File: src/rtl/mem_responder_pkg.sv
// Shared types and constants for the wait-state memory responder and its
// write-trace FIFO.
package mem_pkg;

   typedef enum logic [1:0] {
      IDLE,
      WAIT,
      RESP
   } state_t;

   // Byte address bit where the word index starts (32-bit words).
   localparam int WORD_LSB = 2;

   // One trace entry is {byte address, write data}.
   localparam int LOG_ENTRY_W = 64;

   function automatic logic is_misaligned(input logic [31:0] a);
      return a[WORD_LSB-1:0] != '0;
   endfunction

endpackage

File: src/rtl/mem_responder_if.sv
// Processor-side memory bus plus the write-trace drain port of mem_responder.
interface mem_responder_if #(
   parameter int LOG_DEPTH = 4
);
   localparam int LOG_DEPTH_BITS = $clog2(LOG_DEPTH);

   logic                    req;
   logic                    we;
   logic [31:0]             adr;
   logic [31:0]             wdata;
   logic [31:0]             rdata;
   logic                    ready;
   logic                    err;
   logic                    log_valid;
   logic                    log_ready;
   logic [31:0]             log_adr;
   logic [31:0]             log_data;
   logic [LOG_DEPTH_BITS:0] log_count;
   logic                    log_overflow;

   modport master (
      output req, we, adr, wdata, log_ready,
      input  rdata, ready, err, log_valid, log_adr, log_data, log_count, log_overflow
   );

   modport slave (
      input  req, we, adr, wdata, log_ready,
      output rdata, ready, err, log_valid, log_adr, log_data, log_count, log_overflow
   );

endinterface

File: src/rtl/mem_responder_trace_fifo.sv
// Synchronous FIFO for committed stores; drops pushes when full and records
// the loss in a sticky overflow flag.
module trace_fifo
   import mem_pkg::*;
#(
   parameter int DEPTH = 4,
   parameter int WIDTH = LOG_ENTRY_W
) (
   input  logic                     clk,
   input  logic                     reset,
   input  logic                     push_i,
   input  logic [WIDTH-1:0]         din_i,
   input  logic                     pop_i,
   output logic [WIDTH-1:0]         dout_o,
   output logic                     empty_o,
   output logic [$clog2(DEPTH):0]   count_o,
   output logic                     overflow_o
);
   localparam int PW = $clog2(DEPTH);

   logic [WIDTH-1:0] store_q [DEPTH];
   logic [PW-1:0]    wr_ptr_q, wr_ptr_d;
   logic [PW-1:0]    rd_ptr_q, rd_ptr_d;
   logic [PW:0]      count_q, count_d;
   logic             ovf_q, ovf_d;
   logic             full, pop_ok, push_ok;

   always_comb begin
      // NOTE: every signal gets a value on every path, so no latch is inferred.
      full     = (count_q == (PW+1)'(DEPTH));
      pop_ok   = pop_i && (count_q != '0);
      push_ok  = push_i && (!full || pop_ok);
      wr_ptr_d = wr_ptr_q + PW'(push_ok);
      rd_ptr_d = rd_ptr_q + PW'(pop_ok);
      count_d  = count_q + (PW+1)'(push_ok) - (PW+1)'(pop_ok);
      ovf_d    = ovf_q | (push_i & full & ~pop_ok);
   end

   always_ff @(posedge clk or negedge reset) begin
      // NOTE: non-blocking assignments keep every register sampling pre-edge values.
      if (!reset) begin
         wr_ptr_q <= '0;
         rd_ptr_q <= '0;
         count_q  <= '0;
         ovf_q    <= 1'b0;
      end else begin
         wr_ptr_q <= wr_ptr_d;
         rd_ptr_q <= rd_ptr_d;
         count_q  <= count_d;
         ovf_q    <= ovf_d;
      end
   end

   // NOTE: storage has no reset; occupancy is tracked by the pointers alone.
   always_ff @(posedge clk) begin
      if (push_ok) store_q[wr_ptr_q] <= din_i;
   end

   assign dout_o     = store_q[rd_ptr_q];
   assign empty_o    = (count_q == '0);
   assign count_o    = count_q;
   assign overflow_o = ovf_q;

endmodule

File: src/rtl/mem_responder.sv
// Word-addressed data memory with programmable wait states; every aligned
// committed store is also logged into trace_fifo.
module mem_responder
   import mem_pkg::*;
#(
   parameter int ADDR_WIDTH  = 6,
   parameter int WAIT_CYCLES = 2,
   parameter int LOG_DEPTH   = 4
) (
   input  logic            clk,
   input  logic            reset,
   mem_responder_if.slave  bus
);
   localparam int DEPTH = 2 ** ADDR_WIDTH;
   localparam int CNT_W = (WAIT_CYCLES < 1) ? 1 : $clog2(WAIT_CYCLES + 1);

   state_t                  state_q;
   logic [CNT_W-1:0]        cnt_q;
   logic [31:0]             adr_q, wdata_q, rdata_q;
   logic                    we_q, ready_q, err_q;
   logic [31:0]             mem_q [DEPTH];

   logic [31:0]             acc_adr_d, rdata_d;
   logic                    acc_we_d, err_d, log_push;
   logic [LOG_ENTRY_W-1:0]  log_head;
   logic                    log_empty;

   // With no wait states the response is formed straight from the bus.
   always_comb begin
      acc_adr_d = (state_q == IDLE) ? bus.adr : adr_q;
      acc_we_d  = (state_q == IDLE) ? bus.we  : we_q;
      err_d     = is_misaligned(acc_adr_d);
      if (err_d)         rdata_d = '0;
      else if (acc_we_d) rdata_d = rdata_q;
      else               rdata_d = mem_q[acc_adr_d[ADDR_WIDTH+WORD_LSB-1:WORD_LSB]];
      log_push  = (state_q == RESP) && we_q && !is_misaligned(adr_q);
   end

   always_ff @(posedge clk or negedge reset) begin
      if (!reset) begin
         state_q <= IDLE;
         cnt_q   <= '0;
         adr_q   <= '0;
         we_q    <= 1'b0;
         wdata_q <= '0;
         rdata_q <= '0;
         ready_q <= 1'b0;
         err_q   <= 1'b0;
      end else begin
         ready_q <= 1'b0;
         err_q   <= 1'b0;
         case (state_q)
            IDLE: begin
               if (bus.req) begin
                  adr_q   <= bus.adr;
                  we_q    <= bus.we;
                  wdata_q <= bus.wdata;
                  cnt_q   <= CNT_W'(WAIT_CYCLES);
                  if (WAIT_CYCLES == 0) begin
                     state_q <= RESP;
                     ready_q <= 1'b1;
                     err_q   <= err_d;
                     rdata_q <= rdata_d;
                  end else begin
                     state_q <= WAIT;
                  end
               end
            end
            WAIT: begin
               cnt_q <= cnt_q - CNT_W'(1);
               if (cnt_q == CNT_W'(1)) begin
                  state_q <= RESP;
                  ready_q <= 1'b1;
                  err_q   <= err_d;
                  rdata_q <= rdata_d;
               end
            end
            RESP:    state_q <= IDLE;
            default: state_q <= IDLE;
         endcase
      end
   end

   // Store commits on the edge that ends RESP, together with the log push.
   always_ff @(posedge clk) begin
      if (log_push) mem_q[adr_q[ADDR_WIDTH+WORD_LSB-1:WORD_LSB]] <= wdata_q;
   end

   trace_fifo #(
      .DEPTH (LOG_DEPTH),
      .WIDTH (LOG_ENTRY_W)
   ) u_trace_fifo (
      .clk        (clk),
      .reset      (reset),
      .push_i     (log_push),
      .din_i      ({adr_q, wdata_q}),
      .pop_i      (bus.log_ready),
      .dout_o     (log_head),
      .empty_o    (log_empty),
      .count_o    (bus.log_count),
      .overflow_o (bus.log_overflow)
   );

   assign bus.rdata     = rdata_q;
   assign bus.ready     = ready_q;
   assign bus.err       = err_q;
   assign bus.log_valid = !log_empty;
   assign bus.log_adr   = log_head[LOG_ENTRY_W-1:32];
   assign bus.log_data  = log_head[31:0];

endmodule

File: src/flat_wrapper.sv
// flat-port wrapper written by rule: the top's interface ports become plain ports
module mem_responder_flat import mem_pkg::*;
#(
   parameter int ADDR_WIDTH  = 6,
   parameter int WAIT_CYCLES = 2,
   parameter int LOG_DEPTH   = 4
)
  (clk, reset, bus_req, bus_we, bus_adr, bus_wdata, bus_log_ready, bus_rdata, bus_ready, bus_err, bus_log_valid, bus_log_adr, bus_log_data, bus_log_count, bus_log_overflow);
  mem_responder_if #(.LOG_DEPTH(LOG_DEPTH)) bus_i ();
  input  logic clk;
  input  logic reset;
  input wire logic [$bits(bus_i.req)-1:0] bus_req;
  input wire logic [$bits(bus_i.we)-1:0] bus_we;
  input wire logic [$bits(bus_i.adr)-1:0] bus_adr;
  input wire logic [$bits(bus_i.wdata)-1:0] bus_wdata;
  input wire logic [$bits(bus_i.log_ready)-1:0] bus_log_ready;
  output wire logic [$bits(bus_i.rdata)-1:0] bus_rdata;
  output wire logic [$bits(bus_i.ready)-1:0] bus_ready;
  output wire logic [$bits(bus_i.err)-1:0] bus_err;
  output wire logic [$bits(bus_i.log_valid)-1:0] bus_log_valid;
  output wire logic [$bits(bus_i.log_adr)-1:0] bus_log_adr;
  output wire logic [$bits(bus_i.log_data)-1:0] bus_log_data;
  output wire logic [$bits(bus_i.log_count)-1:0] bus_log_count;
  output wire logic [$bits(bus_i.log_overflow)-1:0] bus_log_overflow;
  assign bus_i.req = bus_req;
  assign bus_i.we = bus_we;
  assign bus_i.adr = bus_adr;
  assign bus_i.wdata = bus_wdata;
  assign bus_i.log_ready = bus_log_ready;
  assign bus_rdata = bus_i.rdata;
  assign bus_ready = bus_i.ready;
  assign bus_err = bus_i.err;
  assign bus_log_valid = bus_i.log_valid;
  assign bus_log_adr = bus_i.log_adr;
  assign bus_log_data = bus_i.log_data;
  assign bus_log_count = bus_i.log_count;
  assign bus_log_overflow = bus_i.log_overflow;
  mem_responder #(.ADDR_WIDTH(ADDR_WIDTH), .WAIT_CYCLES(WAIT_CYCLES), .LOG_DEPTH(LOG_DEPTH)) u_core (.clk(clk), .reset(reset), .bus(bus_i));
endmodule
File: config.mk
export PLATFORM = asap7
export DESIGN_NAME = mem_responder_flat
export DESIGN_NICKNAME = d
export VERILOG_FILES = /design/src/rtl/mem_responder_pkg.sv /design/src/rtl/mem_responder_if.sv /design/src/rtl/mem_responder_trace_fifo.sv /design/src/rtl/mem_responder.sv /design/src/flat_wrapper.sv
export SDC_FILE = /design/constraint.sdc
export NUM_CORES = 2
export LEC_CHECK = 0
export BUFFER_PORTS_ARGS = -buffer_cell BUFx2_ASAP7_75t_R
export CAP_MARGIN = 30
export CORE_MARGIN = 1
export CORE_UTILIZATION = 35
export CORNER = WC
export CTS_BUF_LIST = BUFx8_ASAP7_75t_R
export DETAILED_ROUTE_END_ITERATION = 7
export GPL_TIMING_DRIVEN = 0
export PLACE_DENSITY = 0.49
export SLEW_MARGIN = 20
export SYNTH_ARGS = -nofsm -noshare
export SYNTH_HDL_FRONTEND = slang
export SYNTH_HIERARCHICAL = 1
export SYNTH_MINIMUM_KEEP_SIZE = 0
export SYNTH_SLANG_ARGS = --single-unit
File: constraint.sdc
# times in ps, capacitances in fF
create_clock -name clk -period 670 [get_ports clk]
set_input_delay 134 -clock clk [delete_from_list [all_inputs] [get_ports clk]]
set_output_delay 134 -clock clk [all_outputs]
set_load 0.5 [all_outputs]
File: asap7_excerpts/config.mk
# From asap7/config.mk (excerpt)
# A value set with ?= is a default, which the design's own settings replace.
export DONT_USE_CELLS          = *x1p*_ASAP7* *xp*_ASAP7*
export DONT_USE_CELLS          += SDF* ICG*
export MIN_ROUTING_LAYER       ?= M2
export MIN_CLK_ROUTING_LAYER   ?= M4
export MAX_ROUTING_LAYER       ?= M7
File: asap7_excerpts/tech.lef
# From asap7/lef/asap7_tech_1x_201209.lef (excerpt)
LAYER M2
  TYPE ROUTING ;
  DIRECTION HORIZONTAL ;
  WIDTH 0.018 ;
  PITCH 0.045 0.036 ;
END M2
LAYER M3
  TYPE ROUTING ;
  DIRECTION VERTICAL ;
  PITCH 0.036 ;
  WIDTH 0.018 ;
END M3
LAYER M4
  TYPE ROUTING ;
  DIRECTION HORIZONTAL ;
  PITCH 0.048 ;
  WIDTH 0.024 ;
END M4
LAYER M5
  TYPE ROUTING ;
  DIRECTION VERTICAL ;
  PITCH 0.048 ;
  WIDTH 0.024 ;
END M5
LAYER M6
  TYPE ROUTING ;
  DIRECTION HORIZONTAL ;
  PITCH 0.064 ;
  WIDTH 0.032 ;
END M6
LAYER M7
  TYPE ROUTING ;
  DIRECTION VERTICAL ;
  PITCH 0.064 ;
  WIDTH 0.032 ;
  TYPE ROUTING ;
  DIRECTION VERTICAL ;
END M7
# From asap7/lef/asap7sc7p5t_28_R_1x_220121a.lef (excerpt)
SITE asap7sc7p5t
  CLASS CORE ;
  SIZE 0.054 BY 0.270 ;
END asap7sc7p5t
File: asap7_excerpts/setRC.tcl
# From asap7/setRC.tcl (excerpt)
# Resistance in kohm and capacitance in fF, per um of wire. Final timing uses extracted values instead.
set_layer_rc -layer M2 -resistance 4.62311E-02 -capacitance 1.84542E-01
set_layer_rc -layer M3 -resistance 3.63251E-02 -capacitance 1.53955E-01
set_layer_rc -layer M4 -resistance 2.03083E-02 -capacitance 1.89434E-01
set_layer_rc -layer M5 -resistance 1.93005E-02 -capacitance 1.71593E-01
set_layer_rc -layer M6 -resistance 1.18619E-02 -capacitance 1.76146E-01
set_layer_rc -layer M7 -resistance 1.25311E-02 -capacitance 1.47030E-01
set_wire_rc -signal -resistance 3.23151E-02 -capacitance 1.73323E-01
set_wire_rc -clock -resistance 5.13971E-02 -capacitance 1.44549E-01
File: asap7_excerpts/cells.lib
/* Parts of the Liberty data used for synthesis and timing (excerpt, values as in the source). It
   holds, for a selection of cell families, the type with the most total area after synthesis. Some
   cells of the worst setup path after layout are included. Some of that path's arcs have their
   delay table, with only the index points near the path's slews and loads. Of an arc's conditions,
   only those that set its delay on the path are kept. All files have the units and conditions of
   the first. Everything else is left out. */
/* asap7/lib/NLDM/asap7sc7p5t_AO_RVT_SS_nldm_211120.lib.gz */
library (asap7sc7p5t_AO_RVT_SS_nldm_211120) {
  delay_model : table_lookup;
  capacitive_load_unit (1,ff);
  leakage_power_unit : "1pW";
  time_unit : "1ps";
  voltage_unit : "1V";
  input_threshold_pct_fall : 50;
  input_threshold_pct_rise : 50;
  nom_temperature : 100;
  nom_voltage : 0.63;
  output_threshold_pct_fall : 50;
  output_threshold_pct_rise : 50;
  slew_lower_threshold_pct_fall : 10;
  slew_lower_threshold_pct_rise : 10;
  slew_upper_threshold_pct_fall : 90;
  slew_upper_threshold_pct_rise : 90;
  operating_conditions (PVT_0P63V_100C) {
    process : 1;
    temperature : 100;
    voltage : 0.63;
  }
  lu_table_template (delay_template_7x7_x1) {
    variable_1 : input_net_transition;
    variable_2 : total_output_net_capacitance;
  }
  cell (AO21x1_ASAP7_75t_R) {
    area : 0.08748;
    leakage_power () {
      value : 1595.57;
    }
    pin (Y) {
      direction : output;
      function : "(A1 * A2) + (B)";
      max_capacitance : 46.08;
      timing () {
        related_pin : "A1";
        timing_sense : positive_unate;
        timing_type : combinational;
        cell_fall (delay_template_7x7_x1) {
          index_1 ("20, 40");
          index_2 ("0.72, 1.44");
          values ( \
            "33.9511, 38.566", \
            "39.9389, 44.5827" \
          );
        }
      }
    }
    pin (A1) {
      direction : input;
      capacitance : 0.514506;
    }
    pin (A2) {
      direction : input;
      capacitance : 0.528252;
    }
    pin (B) {
      direction : input;
      capacitance : 0.529141;
    }
  }
}
/* asap7/lib/NLDM/asap7sc7p5t_INVBUF_RVT_SS_nldm_220122.lib.gz */
library (asap7sc7p5t_INVBUF_RVT_SS_nldm_211120) {
  lu_table_template (delay_template_7x7_x1) {
    variable_1 : input_net_transition;
    variable_2 : total_output_net_capacitance;
  }
  cell (BUFx12f_ASAP7_75t_R) {
    area : 0.26244;
    pin (Y) {
      direction : output;
      function : "A";
      max_capacitance : 368.64;
      timing () {
        related_pin : "A";
        timing_sense : positive_unate;
        timing_type : combinational;
        cell_fall (delay_template_7x7_x1) {
          index_1 ("20, 40, 80");
          index_2 ("11.52, 23.04");
          values ( \
            "32.5401, 38.3437", \
            "39.4659, 45.3064", \
            "49.6192, 55.7432" \
          );
        }
      }
    }
    pin (A) {
      direction : input;
      capacitance : 2.17579;
    }
  }
}
/* asap7/lib/NLDM/asap7sc7p5t_OA_RVT_SS_nldm_211120.lib.gz */
library (asap7sc7p5t_OA_RVT_SS_nldm_211120) {
  lu_table_template (delay_template_7x7_x1) {
    variable_1 : input_net_transition;
    variable_2 : total_output_net_capacitance;
  }
  cell (OA211x2_ASAP7_75t_R) {
    area : 0.11664;
    pin (Y) {
      direction : output;
      function : "(A1 * B * C) + (A2 * B * C)";
      max_capacitance : 92.16;
      timing () {
        related_pin : "B";
        timing_sense : positive_unate;
        timing_type : combinational;
        when : "(A1 * !A2 * C)";
        cell_fall (delay_template_7x7_x1) {
          index_1 ("20, 40");
          index_2 ("2.88, 5.76");
          values ( \
            "63.7964, 73.8898", \
            "70.8505, 80.9167" \
          );
        }
      }
    }
    pin (A1) {
      direction : input;
      capacitance : 0.452518;
    }
    pin (A2) {
      direction : input;
      capacitance : 0.481403;
    }
    pin (B) {
      direction : input;
      capacitance : 0.364942;
    }
    pin (C) {
      direction : input;
      capacitance : 0.375156;
    }
  }
  cell (OA21x2_ASAP7_75t_R) {
    area : 0.10206;
    leakage_power () {
      value : 2495.68;
    }
    pin (Y) {
      direction : output;
      function : "(A1 * B) + (A2 * B)";
      max_capacitance : 92.16;
    }
    pin (A1) {
      direction : input;
      capacitance : 0.513005;
    }
    pin (A2) {
      direction : input;
      capacitance : 0.542924;
    }
    pin (B) {
      direction : input;
      capacitance : 0.531608;
    }
  }
}
/* asap7/lib/NLDM/asap7sc7p5t_SEQ_RVT_SS_nldm_220123.lib */
library (asap7sc7p5t_SEQ_RVT_SS_nldm_220123) {
  lu_table_template (delay_template_7x7) {
    variable_1 : input_net_transition;
    variable_2 : total_output_net_capacitance;
  }
  cell (DFFASRHQNx1_ASAP7_75t_R) {
    area : 0.37908;
    pin (QN) {
      direction : output;
      function : "IQN";
      max_capacitance : 46.08;
      timing () {
        related_pin : "CLK";
        timing_sense : non_unate;
        timing_type : rising_edge;
        cell_fall (delay_template_7x7) {
          index_1 ("10, 20, 40");
          index_2 ("1.44, 2.88, 5.76");
          values ( \
            "91.5516, 105.75, 126.286", \
            "95.2297, 109.433, 129.978", \
            "102.134, 116.347, 136.878" \
          );
        }
      }
    }
    pin (CLK) {
      direction : input;
      capacitance : 0.433982;
    }
    pin (D) {
      direction : input;
      capacitance : 0.527811;
    }
    pin (RESETN) {
      direction : input;
      capacitance : 0.704025;
    }
    pin (SETN) {
      direction : input;
      capacitance : 1.02641;
    }
    ff (IQN,IQNN) {
      clear : "!SETN";
      clocked_on : "CLK";
      next_state : "!D";
      preset : "!RESETN";
    }
  }
  cell (DFFHQNx1_ASAP7_75t_R) {
    area : 0.2916;
    leakage_power () {
      value : 3148.24;
    }
    pin (QN) {
      direction : output;
      function : "IQN";
      max_capacitance : 46.08;
    }
    pin (CLK) {
      direction : input;
      capacitance : 0.446638;
    }
    pin (D) {
      direction : input;
      capacitance : 0.524726;
    }
    ff (IQN,IQNN) {
      clocked_on : "CLK";
      next_state : "!D";
    }
  }
}
/* asap7/lib/NLDM/asap7sc7p5t_SIMPLE_RVT_SS_nldm_211120.lib.gz */
library (asap7sc7p5t_SIMPLE_RVT_SS_nldm_211120) {
  lu_table_template (delay_template_7x7_x1) {
    variable_1 : input_net_transition;
    variable_2 : total_output_net_capacitance;
  }
  cell (AND2x4_ASAP7_75t_R) {
    area : 0.1458;
    pin (Y) {
      direction : output;
      function : "(A * B)";
      max_capacitance : 184.32;
      timing () {
        related_pin : "B";
        timing_sense : positive_unate;
        timing_type : combinational;
        cell_fall (delay_template_7x7_x1) {
          index_1 ("10, 20, 40, 80");
          index_2 ("2.88, 5.76");
          values ( \
            "28.8199, 33.4569", \
            "32.4194, 37.0414", \
            "39.4953, 43.9945", \
            "50.3322, 55.2363" \
          );
        }
      }
    }
    pin (A) {
      direction : input;
      capacitance : 0.952813;
    }
    pin (B) {
      direction : input;
      capacitance : 0.914873;
    }
  }
  cell (NAND2x1_ASAP7_75t_R) {
    area : 0.08748;
    leakage_power () {
      value : 1019.9;
    }
    pin (Y) {
      direction : output;
      function : "(!A) + (!B)";
      max_capacitance : 46.08;
      timing () {
        related_pin : "B";
        timing_sense : negative_unate;
        timing_type : combinational;
        cell_rise (delay_template_7x7_x1) {
          index_1 ("40, 80, 160, 320");
          index_2 ("0.72, 1.44");
          values ( \
            "23.1055, 29.3877", \
            "30.7731, 39.3122", \
            "41.2719, 53.0757", \
            "56.4957, 71.9807" \
          );
        }
      }
    }
    pin (A) {
      direction : input;
      capacitance : 0.924899;
    }
    pin (B) {
      direction : input;
      capacitance : 0.924444;
    }
  }
  cell (OR5x2_ASAP7_75t_R) {
    area : 0.13122;
    pin (Y) {
      direction : output;
      function : "(A) + (B) + (C) + (D) + (E)";
      max_capacitance : 92.16;
      timing () {
        related_pin : "B";
        timing_sense : positive_unate;
        timing_type : combinational;
        cell_fall (delay_template_7x7_x1) {
          index_1 ("20, 40");
          index_2 ("5.76, 11.52");
          values ( \
            "102.862, 122.645", \
            "106.521, 126.313" \
          );
        }
      }
    }
    pin (A) {
      direction : input;
      capacitance : 0.482378;
    }
    pin (B) {
      direction : input;
      capacitance : 0.432073;
    }
    pin (C) {
      direction : input;
      capacitance : 0.430421;
    }
    pin (D) {
      direction : input;
      capacitance : 0.432765;
    }
    pin (E) {
      direction : input;
      capacitance : 0.470521;
    }
  }
}
# Word-level counts from Yosys, hierarchy flattened
# Memory sizes are Yosys's and may differ from the RTL's.
# Cells that the tools add are included.
op_classes:
  n_addsub: 5
  reduce_logical: 18
  n_eq_ne: 7
  n_bitwise: 4
  n_mux: 17
ops:
  columns: ["cell", "count"]
  rows:
  - ["$mux 32", 2]
  - ["$mux 1", 9]
  - ["$mux 8", 1]
  - ["$pmux 2 s2", 2]
  - ["$mux 2", 3]
  - ["$reduce_and 2->1", 3]
  - ["$reduce_bool 2->1", 3]
  - ["$add 2x1->2", 2]
  - ["$eq 2x1->1 const B", 2]
  - ["$logic_and 1x1->1", 4]
  - ["$ne 2x2->1 const B", 2]
  - ["$add 3x1->3", 1]
  - ["$eq 3x3->1 const B", 1]
  - ["$logic_not 1->1", 3]
  - ["$logic_not 3->1", 1]
  - ["$reduce_and 3->1", 1]
  - ["$reduce_bool 3->1", 1]
  - ["$sub 3x1->3", 1]
  - ["$and 1x1->1", 2]
  - ["$eq 2x2->1 const B", 1]
  - ["$logic_not 2->1", 1]
  - ["$ne 2x1->1 const B", 1]
  - ["$sub 2x1->2 const B", 1]
  - ["$logic_or 1x1->1", 1]
  - ["2 further kinds", 2]
totals:
  ramBits: 2304
  memories: 2
  elab_cells: 65
  inputBits: 69
  regBits: 111
  out_inout_bits: 103
mem_list:
  columns: ["memory", "words", "word_bits", "read_ports", "rd_ports_with_merged_regs", "wr", "line", "source"]
  rows:
  - ["u_core.mem_q", 64, 32, 1, 0, 1, "mem_responder.sv:21", "logic [31:0] mem_q [DEPTH];"]
  - ["u_core.u_trace_fifo.store_q", 4, 64, 1, 0, 1, "mem_responder_trace_fifo.sv:21", "logic [WIDTH-1:0] store_q [DEPTH];"]

# Logic depth before layout (Yosys ltp)
depth:
  depth_word: 6
  ltp_mapped: 12
  mapped_depth_nobuf: 7

# By module
# The synthesis kept the hierarchy.
modules_own_cells:
  columns: ["module", "seq_area_each_um2", "area_each_um2", "instances", "cells_each"]
  rows:
  - ["mem_responder", 636.242, 1451.337, 1, 10778]
  - ["trace_fifo", 77.682, 177.395, 1, 1371]

# Least setup slack after synthesis
# OpenSTA, ideal clock, no wires.
synth_timing:
  kind: "reg-to-reg"
  startpoint: "reg u_core.state_q[1]"
  endpoint: "reg u_core.rdata_q[21] (netlist: u_core/bus.rdata[21])"
  setup_ps: 38.1
  t_required_ps: 631.9
  arrival_time_ps: 564.4
  period_less_slack_ps: 602.5
  path_buffers: 4
  path_stages_with_launch: 12
  setup_slack_ps: 67.5
  path_cell_list: "DFFASRHQNx1 > BUFx6f > BUFx4f > AOI21x1 > AO21x1 > BUFx2 > AND2x2 > BUFx2 > OA21x2 > OA211x2 > OR5x1 > NAND3x1"
synth_between:
  elab_chain_cells: 5
  elab_cells_between_ends: 10
  classes_between: "2 x eq/ne; 4 x mux; 3 x reduce/logical; 1 x memory"
synth_rtl:
  columns: ["item", "line", "source"]
  rows:
  - ["from (decl)", "mem_responder.sv:17", "state_t state_q;"]
  - ["from (signal assigned)", "mem_responder.sv:41", "state_q <= IDLE;"]
  - ["from (signal assigned)", "mem_responder.sv:60", "state_q <= RESP;"]
  - ["from (signal assigned)", "mem_responder.sv:65", "state_q <= WAIT;"]
  - ["$logic_not 2->1", "mem_responder.sv:30, mem_responder.sv:31", null]
  - ["$mux 8", "mem_responder.sv:30", "acc_adr_d = (state_q == IDLE) ? bus.adr : adr_q;"]
  - ["$mem_v2 64x32 / $reduce_bool 2->1 (equally long branches)", null, null]
  - ["$mux 32 / $ne 2x2->1 (equally long branches)", null, null]
  - ["$mux 32 / $reduce_and 3->1 (equally long branches)", null, null]
  - ["to (signal assigned)", "mem_responder.sv:63", "rdata_q <= rdata_d;"]
  - ["to (signal assigned)", "mem_responder.sv:75", "rdata_q <= rdata_d;"]
  - ["to (decl)", "mem_responder.sv:19", "logic [31:0] adr_q, wdata_q, rdata_q;"]
# Several ways; a longest one is shown, not always the timed one. The select of a mux whose other input is x is not followed.
# A chain may end at the register's enable or synchronous reset.

# Worst setup path in the final report
layout_timing:
  startpoint: "reg u_core.state_q[0]"
  endpoint: "reg u_core.rdata_q[18] (netlist: u_core/bus.rdata[18])"
# Same word-level chain as after synthesis.

# Use of the excerpt's cells after synthesis
synth_cell_usage:
  columns: ["cell", "count", "total_area_um2"]
  rows:
  - ["DFFHQNx1", 2304, 671.846]
  - ["OA21x2", 2725, 278.114]
  - ["NAND2x1", 2160, 188.957]
  - ["AO21x1", 956, 83.631]
  - ["DFFASRHQNx1", 111, 42.078]
  - ["OA211x2", 203, 23.678]
  - ["BUFx12f", 13, 3.412]
  - ["AND2x4", 11, 1.604]
  - ["other types (41)", 3666, 335.413]
  - ["total", 12149, 1628.732]

# Cell delays on the worst setup path of the routed design
# Loads are pin plus wire capacitance. Wire resistance can move a delay away from a plain table lookup.
layout_path_start:
  kind: "reg-to-reg"
  launch_clock_arrival_ps: 202.2
layout_path_arcs:
  columns: ["cell", "pins", "edge_in_out", "input_wire_delay_ps", "input_transition_ps", "fanout", "load_fF", "cell_delay_ps"]
  rows:
  - ["DFFASRHQNx1", "CLK to QN", "rise to fall", 0.0, 23.4, 1, 1.72, 99.1]
  - ["BUFx6f", "A to Y", "fall to fall", 0.3, 48.2, 7, 7.16, 42.3]
  - ["AO21x1", "A1 to Y", "fall to fall", 0.8, 21.1, 1, 1.21, 37.3]
  - ["BUFx6f", "A to Y", "fall to fall", 0.1, 20.2, 8, 11.55, 36.7]
  - ["AND2x4", "B to Y", "fall to fall", 1.7, 28.8, 3, 5.46, 39.4]
  - ["BUFx12f", "A to Y", "fall to fall", 0.3, 21.8, 6, 14.22, 32.8]
  - ["BUFx12f", "A to Y", "fall to fall", 5.8, 28.1, 6, 20.42, 34.8]
  - ["BUFx12f", "A to Y", "fall to fall", 15.0, 54.6, 5, 12.90, 41.0]
  - ["OA21x2", "A1 to Y", "fall to fall", 8.7, 35.1, 1, 1.08, 42.1]
  - ["OA21x2", "A2 to Y", "fall to fall", 0.1, 16.1, 1, 2.28, 42.1]
  - ["OA211x2", "B to Y", "fall to fall", 0.5, 22.6, 1, 3.99, 68.0]
  - ["OR5x2", "B to Y", "fall to fall", 1.7, 39.1, 1, 8.75, 114.2]
  - ["NAND2x1", "B to Y", "fall to rise", 5.8, 80.1, 1, 0.61, 29.5]
layout_path_end:
  arrival_time_ps: 902.4
  t_required_ps: 833.6
  setup_slack_ps: -68.8

==> reports/qor.csv <==
metric,value,unit
status,finished with violations,
violations,negative setup slack,
critPathArrivalTime,902,ps
drc,0,
grt_start_max_net_pins,47,
gp_congestion,0.664,
coreArea,0.00464,mm²
clock_path_buffers,4,
crit_buf_inv,5,
fill_cells,22300,
critical-path-top-delay-family,compound AO/OA/AOI/OAI gates,
multiInputGateArea,807,µm²
die_height,70.2,µm
synth_cell_types,49,
crit_chain,BUFx6f > AO21x1 > BUFx6f > AND2x4 > BUFx12f > BUFx12f > BUFx12f > OA21x2 > OA21x2 > OA211x2 > OR5x2 > NAND2x1,
peakVddDrop,3.34,mV
dominantRegCellSynth,DFFHQNx1,
wl_per_cell,4.62,µm
layout_min_cycle_time,739,ps
switching_share,41.2,%
cp.depth,12,
synth_top_area_share,41.2,%
hold_viol_final,0,
reg2reg_from,u_core/state_q[0]$_DFFE_PN0P_,
die-area,0.00493,mm²
synth-seq-cells,2415,
max_slew.worst_pin.slew,264,ps
initial_utilization,35.1,%
drt_wl_total,64900,µm
crit_top_cell,BUFx12f,
worstRegToRegCells,12,
post-synth-top-area-cell,DFFHQNx1,
drt_first_iter_violations,2469,
vias_per_cell,9.24,
areaGrowthSynthToFinish,10.4,%
clockRootBuffer,BUFx8,
fin_ws,-68.8,ps
crit_type,register to register,
die_x,70.2,µm
clk_pin_slew_worst_paths,23,ps
synth.top_cells.by_count,"2,725 x OA21x2, 2,304 x DFFHQNx1, 2,160 x NAND2x1",
finalCritPeriodShare,110,%
pre_cts_ws,-282,ps
ios,172,
drv_cap,0,
slew-limit-headroom,17.6,%
synth_area_leaders,"DFFHQNx1 41%, OA21x2 17%, NAND2x1 12%, AO21x1 5.1%, BUFx2 4.7%",
r2r-end,u_core/bus.rdata[18]$_DFFE_PN0P_,
critical_path.endpoint,u_core/bus.rdata[18]$_DFFE_PN0P_,
critical_path.max_fanout,8,
r2r_slack,-69,ps
grt_pass1_vias,107000,
numCtsBuffers,321,
first_pass_iters,8,
crit_path_start_kind,register,
grt_overflow,0,
fin_util,38.8,%
clk-insertion-delay-late,202,ps
grt_pass1_wl,84700,µm
crit_path_start,u_core/state_q[0]$_DFFE_PN0P_,
fmaxAchievable,1350,MHz
cts_tree,done,
seq_area,714,µm²
postPlaceCellArea,0.00167,mm²
yosysMostFrequentCell,OA21x2,
stdcell_area,0.00180,mm²
fin_skew,17.1,ps
critical-path-slowest-cell,OR5x2,
switchingPower,5.47,mW
setup_viol,90,
max_stage_delay,114,ps
nNetsFinal,13100,
p_comb_share,49.3,%
drv_slew,0,
post-place-cells,13200,
n_antenna_cell,0,
rsz0062_at_grt,true,
drive_above_1_share,44.4,%
fp-row-count,252,
p_int,7.79,mW
yosysSeqAreaShare,43.8,%
synth_area_per_cell,0.134,µm²
async_flop_share,4.60,%
clkPwrFrac,21.8,%
ant_nets,0,
htreeDepth,5,
grt_usage,15.0,%
critPathCaptureType,register,
synthCells,12100,
num_vias,130000,
p_leak,26200,nW
clock-sinks,2415,
io_buffers,171,
power.share.sequential,28.9,%
hpwl,48400,µm
syn-cell-area,0.00163,mm²
worst_ep_required_time,834,ps
power_density,7390,mW/mm²
hp-class,input port to register,
yosys_warnings,34,
fin_cells,14000,
## area by class of cell
cell class | count | share of cell area [%]
inverter | 257 | 0.627
buffer | 1264 | 6.76
clock inverter | 164 | 0.478
clock buffer | 396 | 3.85
sequential | 2415 | 39.7
tie | 111 | 0.270
timing repair inverter | 1 | 0.00324
tap | 758 | 1.23
multi-input combinational | 8212 | 44.9
timing repair buffer | 463 | 2.20
## sequential cells by signal (all words and copies together) (netlist names)
name / cells
u_core/bus.err: 1
u_core/u_trace_fifo/wr_ptr_q: 2
u_core/bus.ready: 1
u_core/wdata_q: 32
u_core/cnt_q: 2
u_core/bus.rdata: 32
u_core/state_q: 2
u_core/mem_q: 2048
u_core/u_trace_fifo/count_o: 3
u_core/we_q: 1
u_core/adr_q: 32
u_core/u_trace_fifo/rd_ptr_q: 2
u_core/u_trace_fifo/overflow_o: 1
u_core/u_trace_fifo/store_q: 256
## cells by family (layout without fill, tap and decap cells)
logic type                 count (synthesis)  after routing  share of synthesized area (%)
AOI/OAI and AO/OA                       4525           4525                           29.1
buffers and inverters                   1521           2545                           6.77
adders and majority gates                  1              1                         0.0125
other                                      2            111                        0.00537
DFF                                     2415           2415                           43.8
xor gates and xnor gates                   7              7                         0.0689
and+or+nand+nor                         3678           3679                           20.2
## worst reg2reg max path, delay by kind of cell, from the launching register on
kind	cells	stage delay (ps)
buf+inv	5	209
compound gates	4	200
simple gates	3	192
flops	1	99
## what timing repair did
item                                   4_1_cts  5_1_grt
setup buffers                               19       40
gates resized for setup                    596      313
gates cloned                                10        9
setup endpoints to repair                 2043     1945
endpoints found under the hold margin      181        0
hold buffers                               190        0
pin swaps                                   56       50
## worst min path at each step
| stage | startpoint | to | cells past startpoint |
|---|---|---|---|
| CTS | bus_adr[3] | u_core/adr_q[3]$_DFFE_PN0P_ | 3 |
| finish | bus_adr[2] | u_core/adr_q[2]$_DFFE_PN0P_ | 3 |
| detailed placement | u_core/mem_q[28][23]$_DFFE_PP_ | u_core/mem_q[28][23]$_DFFE_PP_ | 2 |
| global route | bus_adr[3] | u_core/adr_q[3]$_DFFE_PN0P_ | 3 |
| floorplan | u_core/cnt_q[0]$_DFFE_PN0P_ | u_core/cnt_q[0]$_DFFE_PN0P_ | 1 |
| global placement | u_core/cnt_q[0]$_DFFE_PN0P_ | u_core/cnt_q[0]$_DFFE_PN0P_ | 1 |
## placed cells by master (no fill, tap or decap), types with 9 or more instances in the layout
cell / Yosys / routed
AND2x2: 95 / 88
AND2x4: 11 / 18
AND3x1: 763 / 759
AND4x1: 43 / 40
AO21x1: 956 / 955
AO21x2: 215 / 216
AO31x2: 18 / 18
AOI21x1: 19 / 19
BUFx10: 0 / 9
BUFx12f: 13 / 71
BUFx2: 1050 / 1118
BUFx3: 166 / 271
BUFx4f: 5 / 86
BUFx5: 12 / 10
BUFx6f: 17 / 153
BUFx8: 0 / 397
DFFASRHQNx1: 111 / 111
DFFHQNx1: 2304 / 2304
INVx1: 257 / 388
INVx2: 0 / 9
INVx3: 0 / 9
INVx4: 0 / 11
NAND2x1: 2160 / 2147
NAND2x2: 53 / 67
NAND3x1: 16 / 15
NOR2x1: 266 / 265
OA211x2: 203 / 203
OA21x2: 2725 / 2725
OA221x2: 18 / 18
OA222x2: 18 / 18
OA22x2: 240 / 240
OA31x2: 11 / 11
OA33x2: 65 / 65
OAI22x1: 13 / 13
OR3x1: 173 / 173
OR4x1: 56 / 56
OR5x2: 0 / 24
TIEHIx1: 2 / 111
## layer usage
| metal | track usage [%] | routed length [µm] | vias up |
|---|---|---|---|
| M4 | 5.80 | 7910 | 1224 |
| M7 | 0.0288 | 18 | - |
| M1 | - | - | 43400 |
| M3 | 29.9 | 30500 | 9713 |
| M2 | 33.7 | 24000 | 75400 |
| M5 | 3.74 | 2490 | 46 |
| M6 | 0 | 37 | 4 |
## power groups by stage
stage / clock network [mW] / registers, mW / logic [mW]
6_report: 2.89 / 3.84 / 6.55
3_3_place_gp: 0 / 3.95 / 5.85
3_5_place_dp: 0 / 3.95 / 5.91
4_1_cts: 2.90 / 3.84 / 6.27
5_1_grt: 3.02 / 3.85 / 6.62
2_1_floorplan: 0 / 3.92 / 3.75
## metrics by stage
step | TNS, ps | hold slack [ps] | power [mW]
6_report | -2337 | 22.1 | 13.3
5_1_grt | -4593 | 5.00 | 13.5
4_1_cts | -24125 | 0.453 | 13.0
3_5_place_dp | -75847 | 95.6 | 9.86
3_3_place_gp | -79118 | 94.7 | 9.80
2_1_floorplan | 0 | 89.7 | 7.67
(Power assumes the default switching activity.)
